[src/rtl/ldpc_3gpp_enc_sink_var.sv]
// Runtime-configurable LDPC encoder output sink with circular-buffer rate matching.
// Define LDPC_3GPP_ENC_SINK_VAR_OREG_EN to add one output register stage (latency 4).
module ldpc_3gpp_enc_sink_var #(
  parameter int unsigned pADDR_W = 12,
  parameter int unsigned pDAT_W  = 8,
  parameter int unsigned pTAG_W  = 4,
  parameter int unsigned pZC_W   = 9,
  parameter int unsigned pLEN_W  = 16
) (
  input  logic               iclk,
  input  logic               ireset,
  input  logic               iclkena,
  input  logic               igr,
  input  logic [pZC_W-1:0]   izc,
  input  logic [5:0]         icode,
  input  logic               ipunct,
  input  logic [pLEN_W-1:0]  ilen,
  input  logic               ifull,
  input  logic [pDAT_W-1:0]  irdat,
  input  logic [pTAG_W-1:0]  irtag,
  output logic               orempty,
  output logic [pADDR_W-1:0] oraddr,
  input  logic               ireq,
  output logic               ofull,
  output logic               osop,
  output logic               oval,
  output logic               oeop,
  output logic [pDAT_W-1:0]  odat,
  output logic [pTAG_W-1:0]  otag
);

  localparam int unsigned N_W    = pADDR_W + 1;
  localparam int unsigned NCOL_W = 7;
  localparam int unsigned PROD_W = NCOL_W + pZC_W;

  typedef enum logic [1:0] {IDLE, SETUP, RUN, DRAIN} state_t;

  state_t state_q, state_d;

  logic               gr_q, gr_d;
  logic [pZC_W-1:0]   zc_q, zc_d;
  logic [5:0]         code_q, code_d;
  logic               punct_q, punct_d;
  logic [pLEN_W-1:0]  len_q, len_d;
  logic [N_W-1:0]     n_q, n_d;
  logic [pADDR_W-1:0] s_q, s_d;
  logic [pLEN_W-1:0]  rem_q, rem_d;
  logic               first_q, first_d;
  logic [pADDR_W-1:0] oraddr_q, oraddr_d;
  logic               ofull_q, ofull_d;
  logic               orempty_q, orempty_d;

  logic               p1_val_q, p1_val_d, p1_sop_q, p1_sop_d, p1_eop_q, p1_eop_d;
  logic               p2_val_q, p2_val_d, p2_sop_q, p2_sop_d, p2_eop_q, p2_eop_d;
  logic               val3_q, val3_d, sop3_q, sop3_d, eop3_q, eop3_d;
  logic [pDAT_W-1:0]  dat3_q, dat3_d;
  logic [pTAG_W-1:0]  tag3_q, tag3_d;

  logic [5:0]         code_eff_c;
  logic [NCOL_W-1:0]  ncol_c;
  logic [PROD_W-1:0]  prod_c;
  logic [N_W-1:0]     n_c;
  logic [pADDR_W-1:0] s_c;
  logic [pLEN_W-1:0]  nat_len_c;
  logic               issue_c;
  logic               wrap_c;
  logic               last_c;

  // Frame geometry from the captured per-frame parameters
  always_comb begin
    code_eff_c = (code_q < 6'd4) ? 6'd4 : code_q;
    ncol_c     = (gr_q ? NCOL_W'(10) : NCOL_W'(22)) + NCOL_W'(code_eff_c);
    prod_c     = PROD_W'(ncol_c) * PROD_W'(zc_q);
    n_c        = N_W'(prod_c);
    s_c        = punct_q ? pADDR_W'({zc_q, 1'b0}) : '0;
    nat_len_c  = pLEN_W'(n_c - N_W'(s_c));
    issue_c    = (state_q == RUN) && ireq && (rem_q != '0);
    wrap_c     = (oraddr_q == pADDR_W'(n_q - N_W'(1)));
    last_c     = (rem_q == pLEN_W'(1));
  end

  // Next-state, address generation and read pipeline
  always_comb begin
    state_d   = state_q;
    gr_d      = gr_q;
    zc_d      = zc_q;
    code_d    = code_q;
    punct_d   = punct_q;
    len_d     = len_q;
    n_d       = n_q;
    s_d       = s_q;
    rem_d     = rem_q;
    first_d   = first_q;
    oraddr_d  = oraddr_q;
    ofull_d   = ofull_q;

    case (state_q)
      IDLE: begin
        if (ifull) begin
          gr_d    = igr;
          zc_d    = izc;
          code_d  = icode;
          punct_d = ipunct;
          len_d   = ilen;
          state_d = SETUP;
        end
      end
      SETUP: begin
        n_d      = n_c;
        s_d      = s_c;
        oraddr_d = s_c;
        rem_d    = (len_q == '0) ? nat_len_c : len_q;
        first_d  = 1'b1;
        ofull_d  = 1'b1;
        state_d  = RUN;
      end
      RUN: begin
        if (rem_q == '0) begin
          ofull_d = 1'b0;
          state_d = IDLE;
        end else if (issue_c) begin
          rem_d    = rem_q - pLEN_W'(1);
          oraddr_d = wrap_c ? s_q : oraddr_q + pADDR_W'(1);
          first_d  = 1'b0;
          if (last_c) begin
            ofull_d = 1'b0;
            state_d = DRAIN;
          end
        end
      end
      DRAIN: begin
        // Release completes once the bank-release pulse has been presented
        if (orempty_q) state_d = IDLE;
      end
      default: state_d = IDLE;
    endcase

    p1_val_d = issue_c;
    p1_sop_d = issue_c & first_q;
    p1_eop_d = issue_c & last_c;
    p2_val_d = p1_val_q;
    p2_sop_d = p1_sop_q;
    p2_eop_d = p1_eop_q;
    val3_d   = p2_val_q;
    sop3_d   = p2_val_q & p2_sop_q;
    eop3_d   = p2_val_q & p2_eop_q;
    dat3_d   = p2_val_q ? irdat : dat3_q;
    tag3_d   = (p2_val_q & p2_sop_q) ? irtag : tag3_q;
`ifdef LDPC_3GPP_ENC_SINK_VAR_OREG_EN
    orempty_d = val3_q & eop3_q;
`else
    orempty_d = p2_val_q & p2_eop_q;
`endif
  end

  always_ff @(posedge iclk) begin
    if (ireset) begin
      state_q   <= IDLE;
      gr_q      <= 1'b0;
      zc_q      <= '0;
      code_q    <= '0;
      punct_q   <= 1'b0;
      len_q     <= '0;
      n_q       <= '0;
      s_q       <= '0;
      rem_q     <= '0;
      first_q   <= 1'b0;
      oraddr_q  <= '0;
      ofull_q   <= 1'b0;
      orempty_q <= 1'b0;
      p1_val_q  <= 1'b0;
      p1_sop_q  <= 1'b0;
      p1_eop_q  <= 1'b0;
      p2_val_q  <= 1'b0;
      p2_sop_q  <= 1'b0;
      p2_eop_q  <= 1'b0;
      val3_q    <= 1'b0;
      sop3_q    <= 1'b0;
      eop3_q    <= 1'b0;
      dat3_q    <= '0;
      tag3_q    <= '0;
    end else if (iclkena) begin
      state_q   <= state_d;
      gr_q      <= gr_d;
      zc_q      <= zc_d;
      code_q    <= code_d;
      punct_q   <= punct_d;
      len_q     <= len_d;
      n_q       <= n_d;
      s_q       <= s_d;
      rem_q     <= rem_d;
      first_q   <= first_d;
      oraddr_q  <= oraddr_d;
      ofull_q   <= ofull_d;
      orempty_q <= orempty_d;
      p1_val_q  <= p1_val_d;
      p1_sop_q  <= p1_sop_d;
      p1_eop_q  <= p1_eop_d;
      p2_val_q  <= p2_val_d;
      p2_sop_q  <= p2_sop_d;
      p2_eop_q  <= p2_eop_d;
      val3_q    <= val3_d;
      sop3_q    <= sop3_d;
      eop3_q    <= eop3_d;
      dat3_q    <= dat3_d;
      tag3_q    <= tag3_d;
    end
  end

  assign oraddr  = oraddr_q;
  assign ofull   = ofull_q;
  assign orempty = orempty_q;

`ifdef LDPC_3GPP_ENC_SINK_VAR_OREG_EN
  logic              oval_q, oval_d, osop_q, osop_d, oeop_q, oeop_d;
  logic [pDAT_W-1:0] odat_q, odat_d;
  logic [pTAG_W-1:0] otag_q, otag_d;

  // Extra output retiming stage
  always_comb begin
    oval_d = val3_q;
    osop_d = sop3_q;
    oeop_d = eop3_q;
    odat_d = dat3_q;
    otag_d = tag3_q;
  end

  always_ff @(posedge iclk) begin
    if (ireset) begin
      oval_q <= 1'b0;
      osop_q <= 1'b0;
      oeop_q <= 1'b0;
      odat_q <= '0;
      otag_q <= '0;
    end else if (iclkena) begin
      oval_q <= oval_d;
      osop_q <= osop_d;
      oeop_q <= oeop_d;
      odat_q <= odat_d;
      otag_q <= otag_d;
    end
  end

  assign oval = oval_q;
  assign osop = osop_q;
  assign oeop = oeop_q;
  assign odat = odat_q;
  assign otag = otag_q;
`else
  assign oval = val3_q;
  assign osop = sop3_q;
  assign oeop = eop3_q;
  assign odat = dat3_q;
  assign otag = tag3_q;
`endif

endmodule
[config.mk]
export PLATFORM = asap7
export DESIGN_NAME = ldpc_3gpp_enc_sink_var
export DESIGN_NICKNAME = d
export VERILOG_FILES = /design/src/rtl/ldpc_3gpp_enc_sink_var.sv
export SDC_FILE = /design/constraint.sdc
export NUM_CORES = 1
export LEC_CHECK = 0
export ABC_AREA = 1
export BUFFER_PORTS_ARGS = -buffer_cell BUFx4_ASAP7_75t_R
export CAP_MARGIN = 10
export CELL_PAD_IN_SITES_DETAIL_PLACEMENT = 0
export CELL_PAD_IN_SITES_GLOBAL_PLACEMENT = 1
export CORE_ASPECT_RATIO = 0.8
export CORE_UTILIZATION = 45
export CORNER = BC
export CTS_BUF_LIST = BUFx8_ASAP7_75t_R
export DETAILED_ROUTE_END_ITERATION = 6
export HOLD_SLACK_MARGIN = 6.0
export PLACE_DENSITY_LB_ADDON = 0.08
export SYNTH_ARGS = -nofsm -noshare
export SYNTH_HDL_FRONTEND = slang
export SYNTH_SLANG_ARGS = --single-unit
[constraint.sdc]
# times in ps, capacitances in fF
create_clock -name iclk -period 1280 [get_ports iclk]
set_clock_uncertainty 10 [all_clocks]
set_input_delay 128 -clock iclk [delete_from_list [all_inputs] [get_ports iclk]]
set_output_delay 128 -clock iclk [all_outputs]
set_load 5 [all_outputs]
==> metrics, run 1 <==
final hold violation count=0; Congestion Overflow GR=0; synthesized cell area=about 120 um2; die height=around 17 um; drt first pass iters=4; Post-CTS Setup Repair Bufs=0; Total Routing Usage GR=9.02%; R2R setup slack=430 ps; # port buffers=78; sequential share of the synthesized area=25.4%; Worst Path Required=1310 ps; Setup Viol. Count Final=0; Leak=0.0891 uW; IO Pins=79; Peak VDD IR=about 1100 uV; number of global-route vias before repair=7572; core area=268 um2; Detail Placement HPWL=1900 um; DR iter-0 viols=128; Clock Path Buffers=2; Sw Pwr=around 230 uW; Int Pwr=318 uW; clock latency on the worst-skew pair=45 ps; Synth top area share=25.4%; routed wl M3=1060 um; Max Slew Vio Count=0; synth top area cells=DFFHQNx1, XOR2x2, NAND2x1, NOR2x1, INVx1; M4 routed WL=183 um; CTS clk-pin slew, worst paths=16 ps; htree depth=3; Setup crit end=rem_q[12]$_SDFFE_PP0P_; CTS tree=built; r2r startpoint=code_q[5]$_SDFFE_PP0P_; via count=8195; synth cell count leaders=INVx1, DFFHQNx1, NAND2x1; Routed Antenna Nets=0; Worst-Margin Slew=271 ps; vias per std cell=6.86; placed cell area=between 100 and 150 um2; predominant post-synthesis flop cell=DFFHQNx1; DIE WIDTH=about 20 um; Post-Route WL=2450 um; maxcap violations=0; clock share of power=15.3%; Setup crit start=code_q[5]$_SDFFE_PP0P_; sw frac=41.7%; pin count of the biggest net entering global routing=67; reg-to-reg critical path endpoint=rem_q[12]$_SDFFE_PP0P_; fin area=132 um2; Post-route DRC=0; final net count=roughly 1200; Post-synth ARST share=0%; outcome=completed; Final min period=850 ps; Placer Congestion=0.593; # rows=54; multi-input logic area=80.0 um2; Syn. warnings=1; antenna fix cells=0; combinational share of power=54.5%; Avg Synthesized Cell Area=0.118 um2; syn nets=1119; clk root buf=BUFx8; Routed WL per cell=2.06 um; synthesis-stage register bit count=107; Setup CP Type=flip-flop to flip-flop; flip-flop and latch area=31.2 um2; crit share post-route=66.4%; first-pass GRT wire length=between 3000 and 4000 um; hold_buf cts=0; type of origin of the critical path=flip-flop; fraction of layout cells with a size suffix above 1=29.1%; Syn Inst Count=1036; Power Density=~4100 nW/um2; crit path capture type=flip-flop; Setup TNS Final=0 ps; Die Area=343 um2; TritonCTS Buffers=9; area grow syn2layout=7.92%; top layer in use=M5; FMAX=1180 MHz; FILL cells=1483; Worst Reg-to-Reg Cells=22; Sequential Power Share=between 30% and 40%; Starting Density=45.7%; most frequent cell after synthesis=INVx1; Critical Path Fanout Max=10; relative slew slack=approximately 15%; synth unique cells=43; RSZ-0062 raised after global routing=no; min-delay worst type=flip-flop to flip-flop; Yosys top cell by area=DFFHQNx1; wl on M2=1180 um; # resized after CTS=0; clk sinks=107; worst path arrival time=880 ps
final cells by class:
class | count | area share (%)
Tap cell | 108 | 2.38
Clock inverter | 7 | 0.583
Inverter | 172 | 5.81
Sequential cell | 107 | 23.6
Clock buffer | 9 | 1.19
Multi-Input combinational cell | 712 | 60.4
Timing Repair Buffer | 79 | 6.08
kinds of logic (layout without fill, tap and decap cells):
logic type | count (synthesis) | in the layout | synth area share (%)
XOR/XNOR | 75 | 75 | 9.81
buffers and inverters | 217 | 267 | 9.40
AO/OA/AOI/OAI | 278 | 278 | 24.5
AND/OR/NAND/NOR | 324 | 324 | 25.2
adder cells (fa/ha/maj) | 35 | 35 | 5.70
flip-flops | 107 | 107 | 25.4
flip-flops by register name, indices dropped and copies added, names as in the netlist, 2 cells and up:
register,count
len_q,16
otag,4
zc_q,9
oraddr,12
n_q,12
odat,8
state_q,2
rem_q,16
code_q,6
s_q,9
how the worst min path moves through the flow:
stage,cells after the start,start,to
5_1_grt,1,p1_eop_q$_SDFFE_PP0P_,p2_eop_q$_SDFFE_PP0P_
6_report,1,p1_eop_q$_SDFFE_PP0P_,p2_eop_q$_SDFFE_PP0P_
3_3_place_gp,1,p1_val_q$_SDFFE_PP0P_,p2_val_q$_SDFFE_PP0P_
3_5_place_dp,1,p1_val_q$_SDFFE_PP0P_,p2_val_q$_SDFFE_PP0P_
2_1_floorplan,1,p1_eop_q$_SDFFE_PP0P_,p2_eop_q$_SDFFE_PP0P_
4_1_cts,1,p1_eop_q$_SDFFE_PP0P_,p2_eop_q$_SDFFE_PP0P_
through the flow:
| stage | power, uW | setup WS [ps] | std cells | hold WS (ps) | util [%] |
|---|---|---|---|---|---|
| after floorplan | 435 | 573 | 1036 | 24.8 | - |
| after global placement | 467 | 437 | 1178 | 26.6 | 48.5 |
| after detailed placement | 467 | 426 | 1178 | 26.2 | 48.5 |
| after CTS | 549 | 431 | 1194 | 27.0 | 49.3 |
| after global routing | 566 | 390 | 1194 | 28.7 | 49.3 |
| final | 546 | 430 | 1194 | 26.9 | 49.3 |
layout by cell type (no fill, tap or decap), drive strengths merged, types with 4 or more instances in the layout:
master	instances
AND2	47
NOR3	7
AND3	23
NAND2	110
OA211	40
AOI21	56
NOR2	104
AO22	4
OA21	38
DFFHQN	107
AND4	8
XNOR2	10
AO32	8
AO21	75
INV	178
FA	33
OAI21	51
OR2	4
BUF	88
XOR2	65
NAND3	13
layer usage:
| layer | track usage, % | vias to the layer above |
|---|---|---|
| M2 | 24.6 | 4466 |
| M4 | 2.85 | 48 |
| M3 | 15.6 | 343 |
| M7 | 0 | - |
| M6 | 0 | 0 |
| M1 | - | 3338 |
| M5 | 1.35 | 0 |
power by group through the flow:
| stage | Sequential (uW) | Clock (uW) | Combinational (uW) |
|---|---|---|---|
| floorplan | 165 | 0 | 271 |
| global placement | 170 | 0 | 298 |
| detailed placement | 170 | 0 | 298 |
| CTS | 165 | 85.1 | 298 |
| global route | 166 | 88.5 | 311 |
| finish | 165 | 83.3 | 298 |
worst max-delay path, cell delays in order, from the launching register on:
cell and delay (ps):
DFFHQNx1 54, INVx1 23, OR4x1 48, AND2x2 41, FAx1 162, NOR2x1 30, FAx1 57, XOR2x2 35
FAx1 40, FAx1 59, FAx1 69, FAx1 25, INVx1 13, FAx1 17, INVx1 17, FAx1 30
AOI21x1 16, NAND2x1 17, AOI21x1 15, NAND3x1 19, OAI21x1 16, OAI21x1 18, AOI21x1 8
Power figures use the tool's default switching activity.
==> inputs of run 2 (changes only) <==
--- a/config.mk
+++ b/config.mk
@@ -5,13 +5,13 @@
 export SDC_FILE = /design/constraint.sdc
 export NUM_CORES = 1
 export LEC_CHECK = 0
-export ABC_AREA = 1
+export ABC_AREA = 0
 export BUFFER_PORTS_ARGS = -buffer_cell BUFx4_ASAP7_75t_R
 export CAP_MARGIN = 10
 export CELL_PAD_IN_SITES_DETAIL_PLACEMENT = 0
 export CELL_PAD_IN_SITES_GLOBAL_PLACEMENT = 1
 export CORE_ASPECT_RATIO = 0.8
-export CORE_UTILIZATION = 45
+export CORE_UTILIZATION = 44
 export CORNER = BC
 export CTS_BUF_LIST = BUFx8_ASAP7_75t_R
 export DETAILED_ROUTE_END_ITERATION = 6
==> constraint.sdc (replaced) <==
# times in ps, capacitances in fF
create_clock -name iclk -period 757 [get_ports iclk]
set_clock_uncertainty 10 [all_clocks]
set_input_delay 75.7 -clock iclk [delete_from_list [all_inputs] [get_ports iclk]]
set_output_delay 75.7 -clock iclk [all_outputs]
set_load 5 [all_outputs]
==> run 2 against run 1 <==
Compared with the run above:
- global-route usage rose by 0.33 points
- register-to-register slack got worse by 410 ps
- clock power rose by 70%
- cell area fell by 5.6%
- largest power group unchanged
- maximum frequency rose by 15%
- count of clock-buffer cells in the layout rose by 1
- sequential power rose by 68%
- via count fell by 0.81%
- core utilization fell by 1.1 points
- setup slack got worse by 410 ps
- largest cell class unchanged
==> metrics, run 2 <==
Detail Placement HPWL=1880 um (was 1900 um); worst path arrival time=764 ps (was 880 ps); synthesized cell area=116 um2 (was 123 um2); commonest non-fill, non-tap cell in the layout=INVx1 (unchanged); Setup Viol. Count Final=0 (unchanged); M4 routed WL=213 um (was 183 um); crit share post-route=97.5% (was 66.4%); Post-CTS Setup Repair Bufs=0 (unchanged); drt first pass iters=4 (unchanged); Post-Route WL=2520 um (was 2450 um); FMAX=1350 MHz (was 1180 MHz); Setup CP Type=flip-flop to flip-flop (unchanged); Yosys top cell by area=DFFHQNx1 (unchanged); RSZ-0062 raised after global routing=yes (was no); top layer in use=M5 (unchanged); via count=8129 (was 8195); first-pass GRT wire length=3920 um (was 3930 um); # port buffers=78 (unchanged); sw frac=38.7% (was 41.7%); synth cell count leaders=INVx1, DFFHQNx1, OA211x2 (was INVx1, DFFHQNx1, NAND2x1); fraction of layout cells with a size suffix above 1=36.0% (was 29.1%); fin area=125 um2 (was 132 um2); final worst slack=18.9 ps (was 430 ps); clk sinks=107 (unchanged); syn nets=1031 (was 1119); clock latency on the worst-skew pair=44 ps (was 45 ps); outcome=completed (unchanged); type of origin of the critical path=flip-flop (unchanged); Syn Inst Count=948 (was 1036); clk root buf=BUFx8 (unchanged); relative slew slack=29.2% (was 15.3%); wl on M2=1180 um (about the same); die height=16.5 um (was 16.8 um); # rows=53 (was 54); synth unique cells=41 (was 43); number of global-route vias before repair=7269 (was 7572); r2r startpoint=code_q[3]$_SDFFE_PP0P_ (was code_q[5]$_SDFFE_PP0P_); FILL cells=1386 (was 1483); R2R setup slack=19 ps (was 430 ps); Worst Reg-to-Reg Cells=26 (was 22); DIE WIDTH=20.2 um (was 20.5 um); most frequent cell after synthesis=INVx1 (unchanged); DR iter-0 viols=252 (was 128); hold_buf cts=0 (unchanged); Hold Startpoint=oraddr[2]$_SDFFE_PP0P_ (was p1_eop_q$_SDFFE_PP0P_); Sequential Power Share=32.3% (was 30.3%); # resized after CTS=0 (unchanged); CTS tree=built (unchanged); Placer Congestion=0.563 (was 0.593); placed cell area=122 um2 (was 130 um2); reg-to-reg critical path endpoint=rem_q[8]$_SDFFE_PP0P_ (was rem_q[12]$_SDFFE_PP0P_); combinational share of power=51.1% (was 54.5%); IO Pins=79 (unchanged); Largest regs=len_q x16, rem_q x16 (unchanged); Clock Path Buffers=2 (unchanged); Starting Density=44.8% (was 45.7%); Routed WL per cell=2.30 um (was 2.06 um); Worst Hold Path EP=oraddr[2]$_SDFFE_PP0P_ (was p2_eop_q$_SDFFE_PP0P_); area grow syn2layout=7.69% (was 7.92%); vias per std cell=7.44 (was 6.86); Die Area=333 um2 (was 343 um2); Sw Pwr=332 uW (was 228 uW); Peak VDD IR=1870 uV (was 1080 uV); Critical Path Fanout Max=8 (was 10); Worst-Margin Slew=227 ps (was 271 ps); Leak=0.0855 uW (was 0.0891 uW); Final min period=738 ps (was 850 ps); Power Density=6860 nW/um2 (was 4120 nW/um2); pin count of the biggest net entering global routing=86 (was 67); final net count=1064 (was 1164); Routed Antenna Nets=0 (unchanged); predominant post-synthesis flop cell=DFFHQNx1 (unchanged); final hold violation count=0 (unchanged); hold path cells=1 (unchanged); Total Routing Usage GR=9.35% (was 9.02%); final core utilization=48.3% (was 49.3%); Post-synth ARST share=0% (unchanged); Avg Synthesized Cell Area=0.122 um2 (was 0.118 um2); most frequent cells in the layout=INVx1, DFFHQNx1, OA211x2 (was INVx1, DFFHQNx1, NAND2x1); synthesis-stage register bit count=107 (unchanged); Syn. warnings=1 (unchanged); Int Pwr=526 uW (was 318 uW); core area=259 um2 (was 268 um2); Max Slew Vio Count=0 (unchanged); Post-route DRC=0 (unchanged); Synth top area share=26.9% (was 25.4%); htree depth=3 (unchanged); clock share of power=16.6% (was 15.3%); routed wl M3=1090 um (was 1060 um); crit path capture type=flip-flop (unchanged); Congestion Overflow GR=0 (unchanged); synth top area cells=DFFHQNx1, OA211x2, XNOR2x2, NAND2x1, FAx1 (was DFFHQNx1, XOR2x2, NAND2x1, NOR2x1, INVx1); antenna fix cells=0 (unchanged); sequential share of the synthesized area=26.9% (was 25.4%); Tot Pwr=858 uW (was 546 uW); maxcap violations=0 (unchanged); Worst Path Required=783 ps (was 1310 ps); Setup TNS Final=0 ps (unchanged); dpl ws=1.58 ps (was 426 ps); min-delay worst type=flip-flop to flip-flop (unchanged); TritonCTS Buffers=9 (unchanged); CTS clk-pin slew, worst paths=15 ps (was 16 ps)
## run 2: power groups by stage
| stage | registers [uW] | clock network [uW] | logic (uW) |
|---|---|---|---|
| after floorplan | 271 | 0 | 399 |
| final | 277 | 142 | 438 |
| after global placement | 285 | 0 | 434 |
| after global routing | 279 | 151 | 458 |
| after CTS | 277 | 145 | 435 |
| after detailed placement | 285 | 0 | 434 |
## run 2: cells by family after synthesis
family	synth area share, %
compound gates	26.3
xor+xnor	9.26
fa+ha+maj	6.48
buf+inv	9.12
flops	26.9
simple gates	22.0
## run 2: worst max-delay path by stage
stage	to	from	slack (ps)
after CTS	rem_q[8]$_SDFFE_PP0P_	code_q[3]$_SDFFE_PP0P_	5
after global routing	rem_q[8]$_SDFFE_PP0P_	code_q[3]$_SDFFE_PP0P_	-11
after detailed placement	rem_q[8]$_SDFFE_PP0P_	code_q[3]$_SDFFE_PP0P_	2
after global placement	rem_q[8]$_SDFFE_PP0P_	code_q[3]$_SDFFE_PP0P_	9
final	rem_q[8]$_SDFFE_PP0P_	code_q[3]$_SDFFE_PP0P_	19
after floorplan	rem_q[8]$_SDFFE_PP0P_	code_q[4]$_SDFFE_PP0P_	3
## run 2: worst max-delay path, cell delays in order (launching register included)
cell and delay, ps:
DFFHQNx1 52, AND4x2 41, NOR2x1 16, FAx1 41, AOI21x1 22, OAI21x1 16
XNOR2x2 35, OA22x2 23, OR3x1 21, INVx1 13, NOR2x1 15, FAx1 31
INVx1 13, FAx1 30, INVx1 15, FAx1 91, XNOR2x2 36, XNOR2x2 29
FAx1 17, INVx1 17, FAx1 24, XOR2x2 31, XNOR2x2 24, OA211x2 21
AO21x1 16, AO221x1 21, INVx1 6
## run 2: layer usage
metal  track usage (%)  vias up
M5                1.59        0
M1                   -     3211
M2                24.5     4546
M7                   0        -
M6                   0        0
M4                3.63       28
M3                16.1      344
## run 2: cell type report
class / instances / area (um2) / area share [%]
clock inverter: 6 / 0.481 / 0.385
multi-input combinational: 653 / 74.3 / 59.4
clock buffer: 10 / 1.75 / 1.40
inverter: 122 / 5.34 / 4.27
sequential: 107 / 31.2 / 25.0
timing repair buffer: 88 / 8.84 / 7.07
tap: 106 / 3.09 / 2.47
## run 2: stage by stage
stage / hold WS, ps / cells
floorplan: 30.1 / 948
global placement: 32.1 / 1073
detailed placement: 32.4 / 1073
CTS: 33.6 / 1089
global route: 35.9 / 1092
finish: 33.4 / 1092
==> inputs of run 3 (changes only) <==
--- a/config.mk
+++ b/config.mk
@@ -17,6 +17,7 @@
 export DETAILED_ROUTE_END_ITERATION = 6
 export HOLD_SLACK_MARGIN = 6.0
 export PLACE_DENSITY_LB_ADDON = 0.08
+export REMOVE_ABC_BUFFERS = 1
 export SYNTH_ARGS = -nofsm -noshare
 export SYNTH_HDL_FRONTEND = slang
 export SYNTH_SLANG_ARGS = --single-unit
==> run 3 against run 2 <==
Compared with the run above:
- critical path depth shrank 2
- sequential share of layout area is essentially flat
- count of clock-buffer cells in the layout shrank 1
- die area is the same
- register-to-register slack gained 14 ps
- non-clock buffer count grew 3
- global-route usage is essentially flat
- cell area grew 0.14%
- sequential cell count is the same
- worst hold slack lost 0.44 ps
- combinational power is essentially flat
- clock power is essentially flat
- highest routed layer unchanged
==> metrics, run 3 (synthesis gave the netlist of run 2 again) <==
outcome=completed (unchanged); relative slew slack=24.8% (was 29.2%); Min Hold Slack=32.9 ps (was 33.4 ps); clk sinks=107 (unchanged); Final min period=725 ps (was 738 ps); antenna fix cells=0 (unchanged); Routed Antenna Nets=0 (unchanged); placed cell area=123 um2 (was 122 um2); commonest non-fill, non-tap cell in the layout=INVx1 (unchanged); Sw Pwr=334 uW (was 332 uW); htree depth=3 (unchanged); CTS tree=built (unchanged); combinational share of power=51.2% (was 51.1%); fraction of layout cells with a size suffix above 1=36.0% (about the same); hold_buf cts=0 (unchanged); # port buffers=78 (unchanged); clock latency on the worst-skew pair=44 ps (about the same); Die Area=333 um2 (unchanged); pin count of the biggest net entering global routing=85 (was 86); Worst-Margin Slew=241 ps (was 227 ps); M4 routed WL=191 um (was 213 um); number of global-route vias before repair=7490 (was 7269); worst path arrival time=750 ps (was 764 ps); FMAX=1380 MHz (was 1350 MHz); Congestion Overflow GR=0 (unchanged); core area=259 um2 (unchanged); type of origin of the critical path=flip-flop (unchanged); via count=8305 (was 8129); Placer Congestion=0.561 (was 0.563); Power Density=6820 nW/um2 (was 6860 nW/um2); Detail Placement HPWL=1830 um (was 1880 um); vias per std cell=7.58 (was 7.44); Leak=0.0860 uW (was 0.0855 uW); Worst Path Required=783 ps (about the same); r2r startpoint=code_q[2]$_SDFFE_PP0P_ (was code_q[3]$_SDFFE_PP0P_); clk root buf=BUFx8 (unchanged); Largest regs=len_q x16, rem_q x16 (unchanged); Setup crit start=code_q[2]$_SDFFE_PP0P_ (was code_q[3]$_SDFFE_PP0P_); die height=16.5 um (unchanged); # rows=53 (unchanged); clock share of power=16.4% (was 16.6%); final hold violation count=0 (unchanged); Starting Density=44.8% (unchanged); Post-CTS Setup Repair Bufs=0 (unchanged); DIE WIDTH=20.2 um (unchanged); final net count=1067 (was 1064); Setup CP Type=flip-flop to flip-flop (unchanged); Sequential Power Share=32.4% (was 32.3%); Setup Viol. Count Final=0 (unchanged); min-delay worst type=flip-flop to flip-flop (unchanged); Max Slew Vio Count=0 (unchanged); CTS clk-pin slew, worst paths=18 ps (was 15 ps); crit share post-route=95.7% (was 97.5%); Post-Route WL=2540 um (was 2520 um); Routed WL per cell=2.32 um (was 2.30 um); Peak VDD IR=1940 uV (was 1870 uV); wl on M2=1160 um (was 1180 um); Critical Path Fanout Max=12 (was 8); maxcap violations=0 (unchanged); crit path capture type=flip-flop (unchanged); drt first pass iters=4 (unchanged); Post-route DRC=0 (unchanged); most frequent cells in the layout=INVx1, DFFHQNx1, OA211x2 (unchanged); Total Routing Usage GR=9.31% (was 9.35%); TritonCTS Buffers=9 (unchanged); fin area=125 um2 (about the same); DR iter-0 viols=248 (was 252); routed wl M3=1150 um (was 1090 um); area grow syn2layout=7.84% (was 7.69%); # resized after CTS=0 (unchanged); Clock Path Buffers=2 (unchanged); sw frac=39.1% (was 38.7%); Int Pwr=519 uW (was 526 uW); IO Pins=79 (unchanged); Hold Startpoint=oraddr[2]$_SDFFE_PP0P_ (unchanged); first-pass GRT wire length=3920 um (unchanged)
[run 3: power groups by stage]
| stage | Combinational (uW) | Sequential [uW] | Clock, uW |
|---|---|---|---|
| final | 437 | 276 | 140 |
| after global placement | 431 | 284 | 0 |
| after global routing | 456 | 278 | 148 |
| after detailed placement | 431 | 284 | 0 |
| after CTS | 432 | 277 | 143 |
| after floorplan | 374 | 280 | 0 |
[run 3: per-stage QoR]
stage                     worst slack, ps  utilization (%)  total power [uW]  cells  TNS [ps]
after floorplan                     -76.9                -               654    882      -456
after global placement               23.6             47.3               716   1074         0
after detailed placement             14.9             47.3               714   1074         0
after CTS                            14.1             48.2               851   1090         0
after global routing               -0.106             48.3               883   1095    -0.106
final                                32.4             48.3               853   1095         0
[run 3: worst paths after layout]
path	endpoint	slack (ps)	cells after the start
hold reg to reg	oraddr[2]$_SDFFE_PP0P_	33	1
hold / removal	oraddr[2]$_SDFFE_PP0P_	33	1
setup reg to reg	rem_q[8]$_SDFFE_PP0P_	32	24
setup / recovery	rem_q[8]$_SDFFE_PP0P_	32	24
[run 3: cell type report]
type / instances / area [um2]
sequential: 107 / 31.2
inverter: 122 / 5.34
fill: 1398 / 134
tap: 106 / 3.09
clock inverter: 7 / 0.525
clock buffer: 9 / 1.57
multi-input combinational: 653 / 74.3
timing repair buffer: 91 / 9.16
[run 3: per-layer routing]
metal,vias to the layer above,part of all wire [%],track usage (%)
M4,52,7.5,2.28
M1,3217,-,-
M5,0,1.7,1.66
M6,0,0,0
M3,367,45,17.1
M7,-,0,0
M2,4669,46,24.4
[run 3: critical path, cell delays in order (launching register included)]
cell and delay [ps]:
DFFHQNx1 46, AND4x1 42, NOR2x1 21, FAx1 43, XNOR2x2 32, XNOR2x2 39
NOR2x1 25, FAx1 53, XOR2x2 33, FAx1 45, FAx1 36, BUFx3 20
FAx1 39, BUFx3 19, FAx1 15, INVx1 13, FAx1 18, INVx1 17
FAx1 25, XOR2x2 31, XNOR2x2 24, OA211x2 21, AO21x1 17, AO221x1 22
INVx1 7
